### src/rtl/slice_ctrl_pkg.sv
// Shared sizing, state encoding and helpers for the slice_ctrl window sequencer.
// Window depth and sample width are fixed here for every user of the slice.
package slice_ctrl_pkg;

  localparam int dwidth_dat   = 8;
  localparam int dwidth_slice = 3;
  localparam int win_w        = dwidth_dat * dwidth_slice;

  // Accept counter saturates at dwidth_slice+1; window fill count tops out at dwidth_slice.
  localparam int n_w   = $clog2(dwidth_slice + 2);
  localparam int cnt_w = $clog2(dwidth_slice + 1);

  typedef enum logic [1:0] {
    ST_CLEAR  = 2'd0,
    ST_ACTIVE = 2'd1,
    ST_FLUSH  = 2'd2
  } state_t;

  function automatic logic [cnt_w-1:0] sat_cnt(input logic [n_w-1:0] v);
    if (v >= n_w'(dwidth_slice)) return cnt_w'(dwidth_slice);
    else return cnt_w'(v);
  endfunction

endpackage

### src/rtl/slice_ctrl_slice.sv
// buffer_slice: hidden stage-0 register feeding a dwidth_slice-deep window shift register.
// wen loads stage 0, pop shifts stage 0 into the window; rst clears both synchronously.
module buffer_slice
  import slice_ctrl_pkg::*;
(
  input  logic                  clk,
  input  logic                  rst,
  input  logic                  wen,
  input  logic                  pop,
  input  logic [dwidth_dat-1:0] wdata,
  output logic [win_w-1:0]      rdata
);

  logic [dwidth_dat-1:0] stage0;
  logic [win_w-1:0]      win;

  // Newest sample lands in the low lane, oldest falls off the top.
  always_ff @(posedge clk) begin
    if (rst) begin
      stage0 <= '0;
      win    <= '0;
    end else begin
      if (wen) stage0 <= wdata;
      if (pop) win <= {win[win_w-dwidth_dat-1:0], stage0};
    end
  end

  assign rdata = win;

endmodule

### src/rtl/slice_ctrl.sv
// slice_ctrl: streams samples into a buffer_slice and emits each full window on a valid/ready port.
// Optional build macro SLICE_CTRL_STRIDE_EN: emit only every STRIDE-th full window of a row.
//
// state     | meaning
// ----------+-------------------------------------------------------------
// ST_CLEAR  | zero the slice and the row counters, then start a new row
// ST_ACTIVE | accept samples; each accept shifts the slice by one
// ST_FLUSH  | push the hidden stage-0 sample into the window (row's last)
module slice_ctrl
  import slice_ctrl_pkg::*;
#(
  parameter int STRIDE = 2
) (
  input  logic                  clk,
  input  logic                  rst_n,
  input  logic                  s_valid,
  output logic                  s_ready,
  input  logic [dwidth_dat-1:0] s_data,
  input  logic                  s_last,
  output logic                  m_valid,
  input  logic                  m_ready,
  output logic [win_w-1:0]      m_data,
  output logic                  m_last
);

  localparam logic [n_w-1:0]   n_max    = n_w'(dwidth_slice + 1);
  localparam logic [cnt_w-1:0] cnt_full = cnt_w'(dwidth_slice);

  state_t           state, state_nxt;
  logic [n_w-1:0]   n_q, n_nxt;
  logic [cnt_w-1:0] cnt_q, cnt_nxt;
  logic             free;
  logic             clr, acc_pop, flush_pop;
  logic             sl_rst, sl_wen, sl_pop;
  logic             stride_hit, emit;
  logic             m_valid_nxt, m_last_nxt;

  // Nothing moves in the slice while an unaccepted window is on the output.
  assign free = !m_valid || m_ready;

  always_comb begin
    state_nxt = state;
    s_ready   = 1'b0;
    sl_rst    = 1'b0;
    sl_wen    = 1'b0;
    sl_pop    = 1'b0;
    clr       = 1'b0;
    acc_pop   = 1'b0;
    flush_pop = 1'b0;
    case (state)
      ST_CLEAR: begin
        if (free) begin
          sl_rst    = 1'b1;
          sl_wen    = 1'b1;
          sl_pop    = 1'b1;
          clr       = 1'b1;
          state_nxt = ST_ACTIVE;
        end
      end
      ST_ACTIVE: begin
        s_ready = free;
        if (s_valid && free) begin
          sl_wen  = 1'b1;
          sl_pop  = 1'b1;
          acc_pop = 1'b1;
          if (s_last) state_nxt = ST_FLUSH;
        end
      end
      ST_FLUSH: begin
        if (free) begin
          sl_pop    = 1'b1;
          flush_pop = 1'b1;
          state_nxt = ST_CLEAR;
        end
      end
      default: state_nxt = ST_CLEAR;
    endcase
  end

  // An accept pop exposes samples n-1..n-N; the flush pop exposes n..n-N+1.
  always_comb begin
    n_nxt   = n_q;
    cnt_nxt = cnt_q;
    if (clr) begin
      n_nxt   = '0;
      cnt_nxt = '0;
    end else if (acc_pop) begin
      n_nxt   = (n_q == n_max) ? n_q : n_q + n_w'(1);
      cnt_nxt = sat_cnt(n_nxt - n_w'(1));
    end else if (flush_pop) begin
      cnt_nxt = sat_cnt(n_q);
    end
  end

`ifdef SLICE_CTRL_STRIDE_EN
  localparam int sw = (STRIDE > 1) ? $clog2(STRIDE) : 1;
  logic [sw-1:0] sidx_q;

  assign stride_hit = (sidx_q == '0);

  always_ff @(posedge clk or negedge rst_n) begin
    if (!rst_n) begin
      sidx_q <= '0;
    end else if (clr) begin
      sidx_q <= '0;
    end else if (acc_pop && cnt_nxt == cnt_full) begin
      sidx_q <= (sidx_q == sw'(STRIDE - 1)) ? '0 : sidx_q + sw'(1);
    end
  end
`else
  assign stride_hit = 1'b1;
`endif

  // The flush window bypasses the stride filter so every row reports its last window.
  always_comb begin
    emit        = (acc_pop && cnt_nxt == cnt_full && stride_hit) ||
                  (flush_pop && cnt_nxt == cnt_full);
    m_valid_nxt = m_valid;
    m_last_nxt  = m_last;
    if (emit) begin
      m_valid_nxt = 1'b1;
      m_last_nxt  = flush_pop;
    end else if (m_ready) begin
      m_valid_nxt = 1'b0;
      m_last_nxt  = 1'b0;
    end
  end

  always_ff @(posedge clk or negedge rst_n) begin
    if (!rst_n) begin
      state   <= ST_CLEAR;
      n_q     <= '0;
      cnt_q   <= '0;
      m_valid <= 1'b0;
      m_last  <= 1'b0;
    end else begin
      state   <= state_nxt;
      n_q     <= n_nxt;
      cnt_q   <= cnt_nxt;
      m_valid <= m_valid_nxt;
      m_last  <= m_last_nxt;
    end
  end

  buffer_slice u_slice (
    .clk   (clk),
    .rst   (sl_rst),
    .wen   (sl_wen),
    .pop   (sl_pop),
    .wdata (s_data),
    .rdata (m_data)
  );

endmodule
### config.mk
export PLATFORM = asap7
export DESIGN_NAME = slice_ctrl
export DESIGN_NICKNAME = d
export VERILOG_FILES = /design/src/rtl/slice_ctrl_pkg.sv /design/src/rtl/slice_ctrl_slice.sv /design/src/rtl/slice_ctrl.sv
export SDC_FILE = /design/constraint.sdc
export NUM_CORES = 1
export LEC_CHECK = 0
export BUFFER_PORTS_ARGS = -buffer_cell BUFx2_ASAP7_75t_R
export CAP_MARGIN = 20
export CORE_AREA = 0.8 0.8 8.2 8.4
export CORNER = TC
export CTS_CLUSTER_DIAMETER = 20
export DETAILED_ROUTE_END_ITERATION = 7
export DIE_AREA = 0 0 9 9.2
export HOLD_SLACK_MARGIN = 8.0
export PLACE_DENSITY = 0.81
export SKIP_LAST_GASP = 1
export SLEW_MARGIN = 40
export SYNTH_ARGS = -nofsm -noshare
export SYNTH_HDL_FRONTEND = slang
export SYNTH_SLANG_ARGS = --single-unit
### constraint.sdc
# times in ps, capacitances in fF
create_clock -name clk -period 251 [get_ports clk]
set_input_delay 0 -clock clk [delete_from_list [all_inputs] [get_ports clk]]
set_output_delay 0 -clock clk [all_outputs]
set_load 2 [all_outputs]
==> summary.md, run 1 <==
| Metric | Value |
|---|---|
| Status | finished, final reports clean |
| Pre-antenna DRT Iters | 4 |
| CTS Buffer Depth | 2 |
| Core area | between 50 and 60 µm² |
| Power Total | roughly 1.0 mW |
| Final setup viols | 0 |
| Cts bufs inserted | 5 |
| Synthesis-stage register bit count | 40 |
| Switching share of total power | between 30% and 40% |
| Worst hold endpoint | m_last |
| Share of the synthesized area in the top cell type | a little over a third |
| Yosys warns | 1 |
| Asr flop ratio synth | around a fifth |
| Hold Path Origin | m_ready |
| Worst-Margin Slew | about 58 ps |
| # DRC | 0 |
| Initial Util | between 40% and 50% |
| Die Area | a little over 80 µm² |
| Area share of and/or/nand/nor cells after synthesis | 18.86% |
| Largest net degree at the start of global routing | 49 |
| Area Overhead vs Synth | 30.43% |
| Count of cell types in the netlist | 28 |
| FF-to-FF path depth | 5 |
| Critical Path AT | between 200 and 300 ps |
| Post-synthesis xor/xnor area fraction | less than 1% |
| Pwr/cell area | 31050 mW/mm² |
| P_sw | 0.3644 mW |
| Pint | 0.6719 mW |
| Synthesized area per cell | between 0.1 and 0.15 µm² |
| Ratio of cells with drive above 1 in the final layout | between 50% and 60% |
| Final net count | approximately 280 |
| Maxcap violations | 0 |
| Post-synth top area cell | DFFHQNx1 |
| Root Driver | BUFx2 |
| Critical R2R Capture | n_q[2] |
| Final Hold Viols | 0 |
| Total I/O pin count | 40 |
| Post-route ant nets | 0 |
| Main combinational cell family by area after synthesis | compound AO/OA/AOI/OAI gates |
| Power share of the clock group | about an eighth |
| Sequential cell area fraction in the yosys report | about half |
| Max Fclk | approximately 4000 MHz |
| Lkg Pwr | approximately 26 nW |
| Die H | 9.200 µm |
| Horiz. Die Dim | roughly 9 µm |
| Commonest cells in the netlist | OA211x2, NAND2x1, DFFHQNx1, INVx1, DFFASRHQNx1 |
| Hold Crit Depth | 5 |
| Tmin final | between 200 and 250 ps |
| Reg power frac | between 30 and 40% |
| Vias/cell | approximately 5.8 |
| Most frequent cell after synthesis | OA211x2 |
| Setup crit end kind | flop |
| WP data required | a little under 300 ps |
| Clock Skew | approximately 5 ps |
| Worst hold slack | 10.59 ps |
| Adder-cell share of the synthesized area | 0% |
| Max-slew violations | 0 |
| R2r setup slk | 3 ps |
| CTS clk-pin slew, worst paths | around 33 ps |
| Row cnt | 28 |
| Ant diodes | 0 |
| Syn Inst Count | approximately 190 |
| CTS tree | done |
| Hold Path Class | primary input to flop |
| Final wirelength | roughly 430 µm |
| Worst-path maximum fanout | 4 |
| Synthesized area | roughly 26 µm² |
| Startpoint Class | flop |
| Post-DP HPWL | ~280 µm |
| CP Class | flop to flop |
| Setup TNS Final | 0 ps |
| Compound-Gate Fraction of Synth Area | approximately a fifth |
| Global-route wire length before repair | a little under 700 µm |
| RD Place Congestion | between 0.5 and 0.6 |
| Number of global-route vias before repair | 1704 |
| Vias | between 1.5k and 2k |
| Worst vdd ir | a little over 0.007 V |
| RSZ-0062 raised after global routing | yes |
| Worst R2R Start | m_valid |
| Main synth FF type | DFFHQNx1 |
| Iteration-0 DRC count of the detailed router | 28 |
| Period utilization | between 90 and 100% |
| GRT overflow | 0 |
| Worst-Skew Late Latency | 53 ps |
| Gate power share | 50.0% |
| Dominant cells by area after synthesis | DFFHQNx1, OA211x2, DFFASRHQNx1 |
| Slew Limit Headroom | roughly 80% |
| Wire per inst | about 1.3 µm |
| GR Util All Layers | 6.451% |
| Postcts setup bufs | 0 |
| Port buffer count | 39 |
| Clock sinks | 40 |
| H-tree levels | 2 |
## worst max-delay path: stages (launching register included)
cell         delay [ps]
DFFASRHQNx1          74
NOR2x1               26
OR4x1                45
OR3x1                34
XOR2x2               36
AND2x4               18
## power groups by stage
stage	registers [mW]	clock network (mW)	logic (mW)
finish	0.382	0.136	0.518
global route	0.387	0.142	0.549
CTS	0.382	0.137	0.510
detailed placement	0.391	0	0.498
global placement	0.389	0	0.494
floorplan	0.387	0	0.447
## layout make-up
cell class              instances  area [µm²]
tie cells                       8      0.3499
flip-flops and latches         40       12.36
fillers                       267       22.15
multi-input cells             102       10.47
inverters                      32       1.414
repair buffers                 82       6.138
well taps                      56       1.633
clock buffers                   7       1.006
## what timing repair did
item	4_1_cts	5_1_grt
setup endpoints to repair	0	29
hold buffers	35	1
resized for setup	0	1
hold endpoints to repair	21	1
## state kept, by name, summed over array words and instances (netlist names)
signal	cells
n_q	3
u_slice.stage0	8
u_slice.rdata	24
m_last	1
state	2
m_valid	1
cnt_q	1
## cell families after synthesis
kind of cell              Yosys count
and+or+nand+nor                    53
AOI/OAI and AO/OA                  47
buffers and inverters              43
DFF                                40
xor gates and xnor gates            1
other                               1
## per-layer routing
metal	global-route usage [%]	part of all wire, %	wire length, µm
M7	0	0	0
M6	0	0	0
M5	2.989	4.2	18
M4	2.451	10	45
M3	12.12	49	209
M2	14.18	36	155
## how the worst max path moves through the flow
| stage | start | endpoint | depth (start not counted) |
|---|---|---|---|
| 4_1_cts | m_valid | u_slice.rdata[3] | 5 |
| 6_report | m_valid | n_q[2] | 5 |
| 5_1_grt | m_valid | u_slice.rdata[6] | 6 |
| 3_5_place_dp | m_valid | u_slice.rdata[3] | 5 |
| 2_1_floorplan | m_valid | n_q[2] | 6 |
| 3_3_place_gp | m_valid | u_slice.rdata[0] | 5 |
## stage by stage
stage                     utilization, %  instances  worst slack (ps)  instance area [µm²]
after floorplan                        -        192            -11.79                25.89
after global routing               60.11        327            -4.929                33.37
after global placement             53.36        283             6.991                29.63
after CTS                          59.77        325             1.953                33.18
final                              60.11        327             2.510                33.37
after detailed placement           53.36        283             3.293                29.63
## placed cells by master, fill, tap and decap left out, drive strengths merged
master,n
OR3,3
DFFASRHQN,8
AND3,5
TIEHI,8
DFFHQN,32
OR2,4
OA211,35
AND4,1
OA21,5
NOR2,4
OAI21,1
AO22,1
AOI21,3
AND2,2
BUF,89
NAND2,34
INV,32
XOR2,1
OR4,1
AO21,2
Power figures use the tool's default switching activity.
==> run 2: changes to the inputs <==
Settings changed: ABC_AREA set to 1, PLACE_DENSITY 0.81 to 0.82.
==> run 2 against run 1 <==
Critical path depth rose by 4. Maximum frequency is 1.1% higher. Synthesized cell count rose by 2.7%. Combinational power grew 5.6%. Area after synthesis rose by 1.8%. Critical path type unchanged. Hold slack better by 2.7 ps. Utilization is 1.8 points higher. Global-route usage grew 0.18 points. Sequential share of layout area increased by 0.050 points. Design area rose by 2.9%. Die area unchanged.
==> summary.md, run 2 <==
| Metric | Value |
|---|---|
| Status | finished, final reports clean |
| Critical Path AT | between 200 and 300 ps |
| Row cnt | 28 |
| Commonest cells in the netlist | NAND2x1, DFFHQNx1, OA211x2, INVx1, DFFASRHQNx1 |
| Root Driver | BUFx2 |
| Ratio of cells with drive above 1 in the final layout | between 50% and 60% |
| Worst R2R Start | state[0] |
| Max-slew violations | 0 |
| Pre-antenna DRT Iters | 2 |
| Final net count | slightly below 300 |
| Commonest non-fill, non-tap cell in the layout | BUFx2 |
| Synthesis-stage register bit count | a little over 40 |
| Die Area | between 80 and 90 µm² |
| Asr flop ratio synth | approximately 22% |
| Die H | ~9 µm |
| Total I/O pin count | 40 |
| Number of flip-flops in the largest register | 24 |
| Hold Path Origin | s_last |
| Ant diodes | 0 |
| Finished Cell Area | ~34 µm² |
| Main synth FF type | DFFHQNx1 |
| RSZ-0062 raised after global routing | yes |
| Max Fclk | approximately 4100 MHz |
| Core area | between 50 and 60 µm² |
| CTS tree | done |
| Startpoint Class | flop |
| Number of global-route vias before repair | around 1.7k |
| Count of cell types in the netlist | 23 |
| Clock Skew | around 5.3 ps |
| CTS clk-pin slew, worst paths | between 30 and 40 ps |
| Most frequent cells in the layout | BUFx2, NAND2x1, OA211x2, DFFHQNx1, INVx1 |
| Period utilization | between 90% and 100% |
| Maxcap violations | 0 |
| Pwr/cell area | 30580 mW/mm² |
| Worst-path maximum fanout | 4 |
| Worst-Skew Late Latency | between 50 and 60 ps |
| Global-route wire length before repair | 711 µm |
| Syn Inst Count | 190 |
| Share of the synthesized area in the top cell type | about 36% |
| Sequential cell area fraction in the yosys report | 48.91% |
| H-tree levels | 2 |
| GRT overflow | 0 |
| Vias | roughly 1.8k |
| GR Util All Layers | roughly 6.6% |
| RD Place Congestion | 0.5028 |
| Yosys warns | 1 |
| Wire per inst | 1.213 µm |
| Iteration-0 DRC count of the detailed router | 37 |
| Setup crit end kind | flop |
| Lkg Pwr | ~26 nW |
| Fill cells | between 200 and 300 |
| Most frequent cell after synthesis | NAND2x1 |
| Setup ws final | slightly above 5 ps |
| Tmin final | roughly 250 ps |
| Hold Path Class | primary input to flop |
| WP data required | about 290 ps |
| Synthesized area | 26.05 µm² |
| Final Hold Viols | 0 |
| # DRC | 0 |
| Synthesized area per cell | about 0.14 µm² |
| Dpl cell area | between 30 and 40 µm² |
| Clock sinks | 41 |
| Initial Util | between 40% and 50% |
| Area of the multi-input gates | approximately 11 µm² |
| FF/Latch Area | 12.74 µm² |
| Final setup viols | 0 |
| Post-synth top area cell | DFFHQNx1 |
| CP Class | flop to flop |
| Worst slack, placed | roughly 8.4 ps |
| FF-to-FF path depth | 9 |
| Largest net degree at the start of global routing | slightly below 50 |
| Area Overhead vs Synth | 31.84% |
| Slew Limit Headroom | about four fifths |
| Vias/cell | between 5 and 6 |
| CTS Buffer Depth | 2 |
| Worst-Margin Slew | roughly 58 ps |
| Worst vdd ir | between 0.007 and 0.008 V |
| Worst hold endpoint | state[1] |
| Post-DP HPWL | about 280 µm |
| Port buffer count | 39 |
| Post-route ant nets | 0 |
| Cts bufs inserted | 5 |
| Dominant cells by area after synthesis | DFFHQNx1, OA211x2, DFFASRHQNx1 |
| Hold Crit Depth | 5 |
| R2r setup slk | 5 ps |
| Critical R2R Capture | m_last |
| Horiz. Die Dim | around 9 µm |
| Final wirelength | 410 µm |
==> run 2: report_power, final <==
| group | internal [mW] | switching, mW | total [mW] |
|---|---|---|---|
| clock | 0.0468 | 0.0641 | 0.111 |
| combinational | 0.268 | 0.279 | 0.547 |
| sequential | 0.338 | 0.0547 | 0.393 |
| total | 0.653 | 0.398 | 1.05 |
==> run 2: per-layer routing <==
layer,routed length [µm],GRT usage (%),vias up
M1,-,-,780
M2,154,13.78,931
M3,204,13.25,74
M4,35,2.707,26
M5,15,2.685,2
M6,0,0,0
M7,0,0,-
==> run 2: layout make-up <==
cell class / instances / share of cell area (%)
sequential: 41 / 37.10
multi-input combinational: 102 / 30.90
tie: 9 / 1.146
clock inverter: 1 / 0.2971
clock buffer: 7 / 1.995
timing repair buffer: 87 / 19.19
tap: 56 / 4.754
inverter: 35 / 4.626
==> run 2: metrics by stage <==
step           total power, mW  instances  hold slack [ps]  util, %  TNS [ps]
2_1_floorplan           0.8474        198           -21.16        -         0
3_3_place_gp            0.9115        286            1.549    54.44         0
3_5_place_dp            0.9213        286            1.873    54.44         0
4_1_cts                  1.042        334            10.52    61.11         0
5_1_grt                  1.096        338            11.24    61.87    -20.17
6_report                 1.050        338            13.24    61.87         0
==> run 2: how the worst max path moves through the flow <==
| stage | startpoint | to | slack (ps) |
|---|---|---|---|
| 2_1_floorplan | state[0] | n_q[2] | 9 |
| 3_3_place_gp | m_valid | m_last | 12 |
| 3_5_place_dp | state[0] | u_slice.rdata[11] | 8 |
| 4_1_cts | state[0] | u_slice.rdata[10] | 4 |
| 5_1_grt | m_valid | u_slice.rdata[22] | -3 |
| 6_report | state[0] | m_last | 5 |
==> run 2: cell families after synthesis <==
family / count (synthesis) / share of synthesized area (%)
buffers and inverters: 46 / 10.18
other: 1 / 0.1679
flip-flops: 41 / 48.91
AO/OA/AOI/OAI: 44 / 19.59
AND/OR/NAND/NOR: 58 / 21.15
==> run 2: what timing repair did <==
action | in CTS | in global routing
endpoints found under the hold margin | 25 | 1
hold buffers | 40 | 1
endpoints found under the setup margin | 0 | 32
gates resized for setup | 0 | 3
setup buffers | 0 | 3
==> run 2: worst max-delay path, stage by stage, from the launching register on <==
cell	delay, ps
DFFASRHQNx1	71
INVx2	16
BUFx3	21
NOR2x1	13
NAND2x1	21
AOI21x1	21
NOR2x2	19
NAND2x2	18
OAI21x1	16
NAND2x2	12
==> run 3: changes to the inputs <==
--- a/config.mk
+++ b/config.mk
@@ -7,13 +7,13 @@
 export LEC_CHECK = 0
 export ABC_AREA = 1
-export BUFFER_PORTS_ARGS = -buffer_cell BUFx2_ASAP7_75t_R
 export CAP_MARGIN = 20
-export CORE_AREA = 0.8 0.8 8.2 8.4
+export CORE_AREA = 0.8 0.8 8 8.2
 export CORNER = TC
 export CTS_CLUSTER_DIAMETER = 20
 export DETAILED_ROUTE_END_ITERATION = 7
-export DIE_AREA = 0 0 9 9.2
+export DIE_AREA = 0 0 8.8 9
+export DONT_BUFFER_PORTS = 1
 export HOLD_SLACK_MARGIN = 8.0
-export PLACE_DENSITY = 0.82
+export PLACE_DENSITY = 0.78
 export SKIP_LAST_GASP = 1
 export SLEW_MARGIN = 40
==> constraint.sdc (replaced) <==
# times in ps, capacitances in fF
create_clock -name clk -period 251 [get_ports clk]
set_input_delay 0 -clock clk [delete_from_list [all_inputs] [get_ports clk]]
set_output_delay 0 -clock clk [all_outputs]
set_load 1 [all_outputs]
==> run 3 against run 2 <==
The run now ends with negative setup slack unresolved. First-iteration DRC count is 22% lower. Clock power grew 19%. Critical path depth decreased by 1. Die area fell by 4.3%. Wire length rose by 5.9%. Sequential share of layout area rose by 1.9 points. Sequential power hardly changed. Design area down 5.0%. Final cell count fell by 8.3%. Clock-buffer cell count fell by 1. Clock skew decreased by 0.55 ps. Setup slack got worse by 7.2 ps. Critical endpoint is now m_valid.
==> summary.md, run 3 (synthesis gave the netlist of run 2 again) <==
| Metric | Value |
|---|---|
| Ratio of cells with drive above 1 in the final layout | 44.92% |
| Number of flip-flops in the largest register | 24 |
| Tmin final | between 200 and 300 ps |
| Status | finished, violations left |
| Iteration-0 DRC count of the detailed router | 29 |
| Max Fclk | 3952 MHz |
| CP max-delay cell | DFFASRHQNx1 |
| Final setup viols | 2 |
| H-tree levels | 2 |
| CP Class | flop to flop |
| Worst path cell trace | OAI21x1 -> INVx2 -> NAND2x2 -> AOI21x1 -> NOR2x2 -> NAND2x2 -> OAI21x1 -> BUFx2 |
| Final net count | approximately 270 |
| Hold Path Class | primary input to flop |
| CTS Buffer Depth | 2 |
| Wire per inst | ~1.4 µm |
| Period utilization | 100.8% |
| Cts bufs inserted | 5 |
| Total I/O pin count | 40 |
| Port buffer count | 0 |
| Global-route wire length before repair | 676 µm |
| Vias/cell | about 5.8 |
| Clock sinks | between 40 and 50 |
| Worst vdd ir | approximately 0.0072 V |
| Vias | about 1.8k |
| Critical Path AT | a little under 300 ps |
| Horiz. Die Dim | slightly below 9 µm |
| Final Core Density | between 60% and 70% |
| Commonest non-fill, non-tap cell in the layout | BUFx2 |
| Root Driver | BUFx2 |
| Cells after DPL | between 200 and 250 |
| Power Total | 1.007 mW |
| Area Overhead vs Synth | 25.30% |
| CTS clk-pin slew, worst paths | 39 ps |
| Ant diodes | 0 |
| WP data required | about 290 ps |
| Largest net degree at the start of global routing | between 40 and 50 |
| Setup ws final | -2.044 ps |
| GRT overflow | 0 |
| Die Area | about 80 µm² |
| Violated checks | negative setup slack |
| Core area | about 52 µm² |
| Number of global-route vias before repair | ~1.5k |
| GR Util All Layers | just under 7% |
| Max stage delay on crit path | 83 ps |
| Worst-path maximum fanout | 5 |
| CTS tree | done |
| RSZ-0062 raised after global routing | yes |
| Dpl cell area | roughly 27 µm² |
| Worst-Skew Late Latency | ~54 ps |
| # DRC | 0 |
| Post-DP HPWL | 269.1 µm |
| RD Place Congestion | about 0.49 |
| Clock Skew | 4.781 ps |
| Post-route ant nets | 0 |
| Pre-antenna DRT Iters | 3 |
| Maxcap violations | 0 |
| Startpoint Class | flop |
| Lkg Pwr | 24.50 nW |
| Finished Cell Area | roughly 33 µm² |
| Row cnt | 27 |
| Setup crit end kind | flop |
| Max-slew violations | 0 |
| Final wirelength | roughly 430 µm |
| Worst-Margin Slew | 57.22 ps |
| Final Hold Viols | 0 |
| Pwr/cell area | 30850 mW/mm² |
| Post-Layout Cell Count | between 300 and 400 |
| Slew Limit Headroom | 82.12% |
| Die H | approximately 9 µm |
| Initial Util | about half |
| Most frequent cells in the layout | BUFx2, NAND2x1, OA211x2, DFFHQNx1, INVx1 |
[run 3: through the flow]
stage               hold WS [ps]  setup slack, ps  TNS (ps)
global placement          -21.03            15.58         0
detailed placement        -21.03            13.14         0
global route               9.382           -15.35    -111.5
floorplan                 -21.16            8.706         0
CTS                        9.678            1.719         0
finish                     13.54           -2.044    -3.992
[run 3: layout make-up]
| cell class | count | area (µm²) |
|---|---|---|
| clock buffers | 6 | 0.8019 |
| clock inverters | 2 | 0.1750 |
| fillers | 278 | 19.71 |
| inverters | 35 | 1.589 |
| multi-input cells | 102 | 10.61 |
| flip-flops and latches | 41 | 12.74 |
| well taps | 54 | 1.575 |
| tie cells | 9 | 0.3937 |
| repair buffers | 61 | 4.753 |
[run 3: path summary, 6_finish.rpt]
path | start | endpoint | slack, ps | cells past startpoint
setup / recovery | m_valid | m_valid | -2 | 8
hold / removal | s_last | state[1] | 14 | 5
setup reg to reg | m_valid | m_valid | -2 | 8
hold reg to reg | cnt_q[0] | cnt_q[0] | 73 | 3
max in group asynchronous | rst_n | n_q[1] | 213 | 6
min in group asynchronous | rst_n | cnt_q[0] | 17 | 6
[run 3: worst max-delay path: cells and delay by family (launching register included)]
kind                   cells  cell delay (ps)
buffers and inverters      2               40
AOI/OAI and AO/OA          3               63
DFF                        1               83
and+or+nand+nor            3               54
[run 3: layer usage]
metal / up-vias / wire length, µm / GRT usage, %
M7: - / 0 / 0
M5: 0 / 23 / 3.358
M1: 728 / - / -
M4: 26 / 33 / 2.139
M2: 950 / 176 / 15.60
M6: 0 / 0 / 0
M3: 89 / 201 / 12.37
[run 3: power by group]
part           leakage [nW]  switching (mW)  internal [mW]
Sequential             8.72          0.0541          0.338
Combinational          14.5           0.253          0.230
Clock                  1.26          0.0680         0.0640
[run 3: what timing repair did]
item	in CTS	in global routing
endpoints found under the hold margin	26	3
endpoints found under the setup margin	0	36
resized for setup	0	2
setup buffers	0	3
hold buffers	52	1
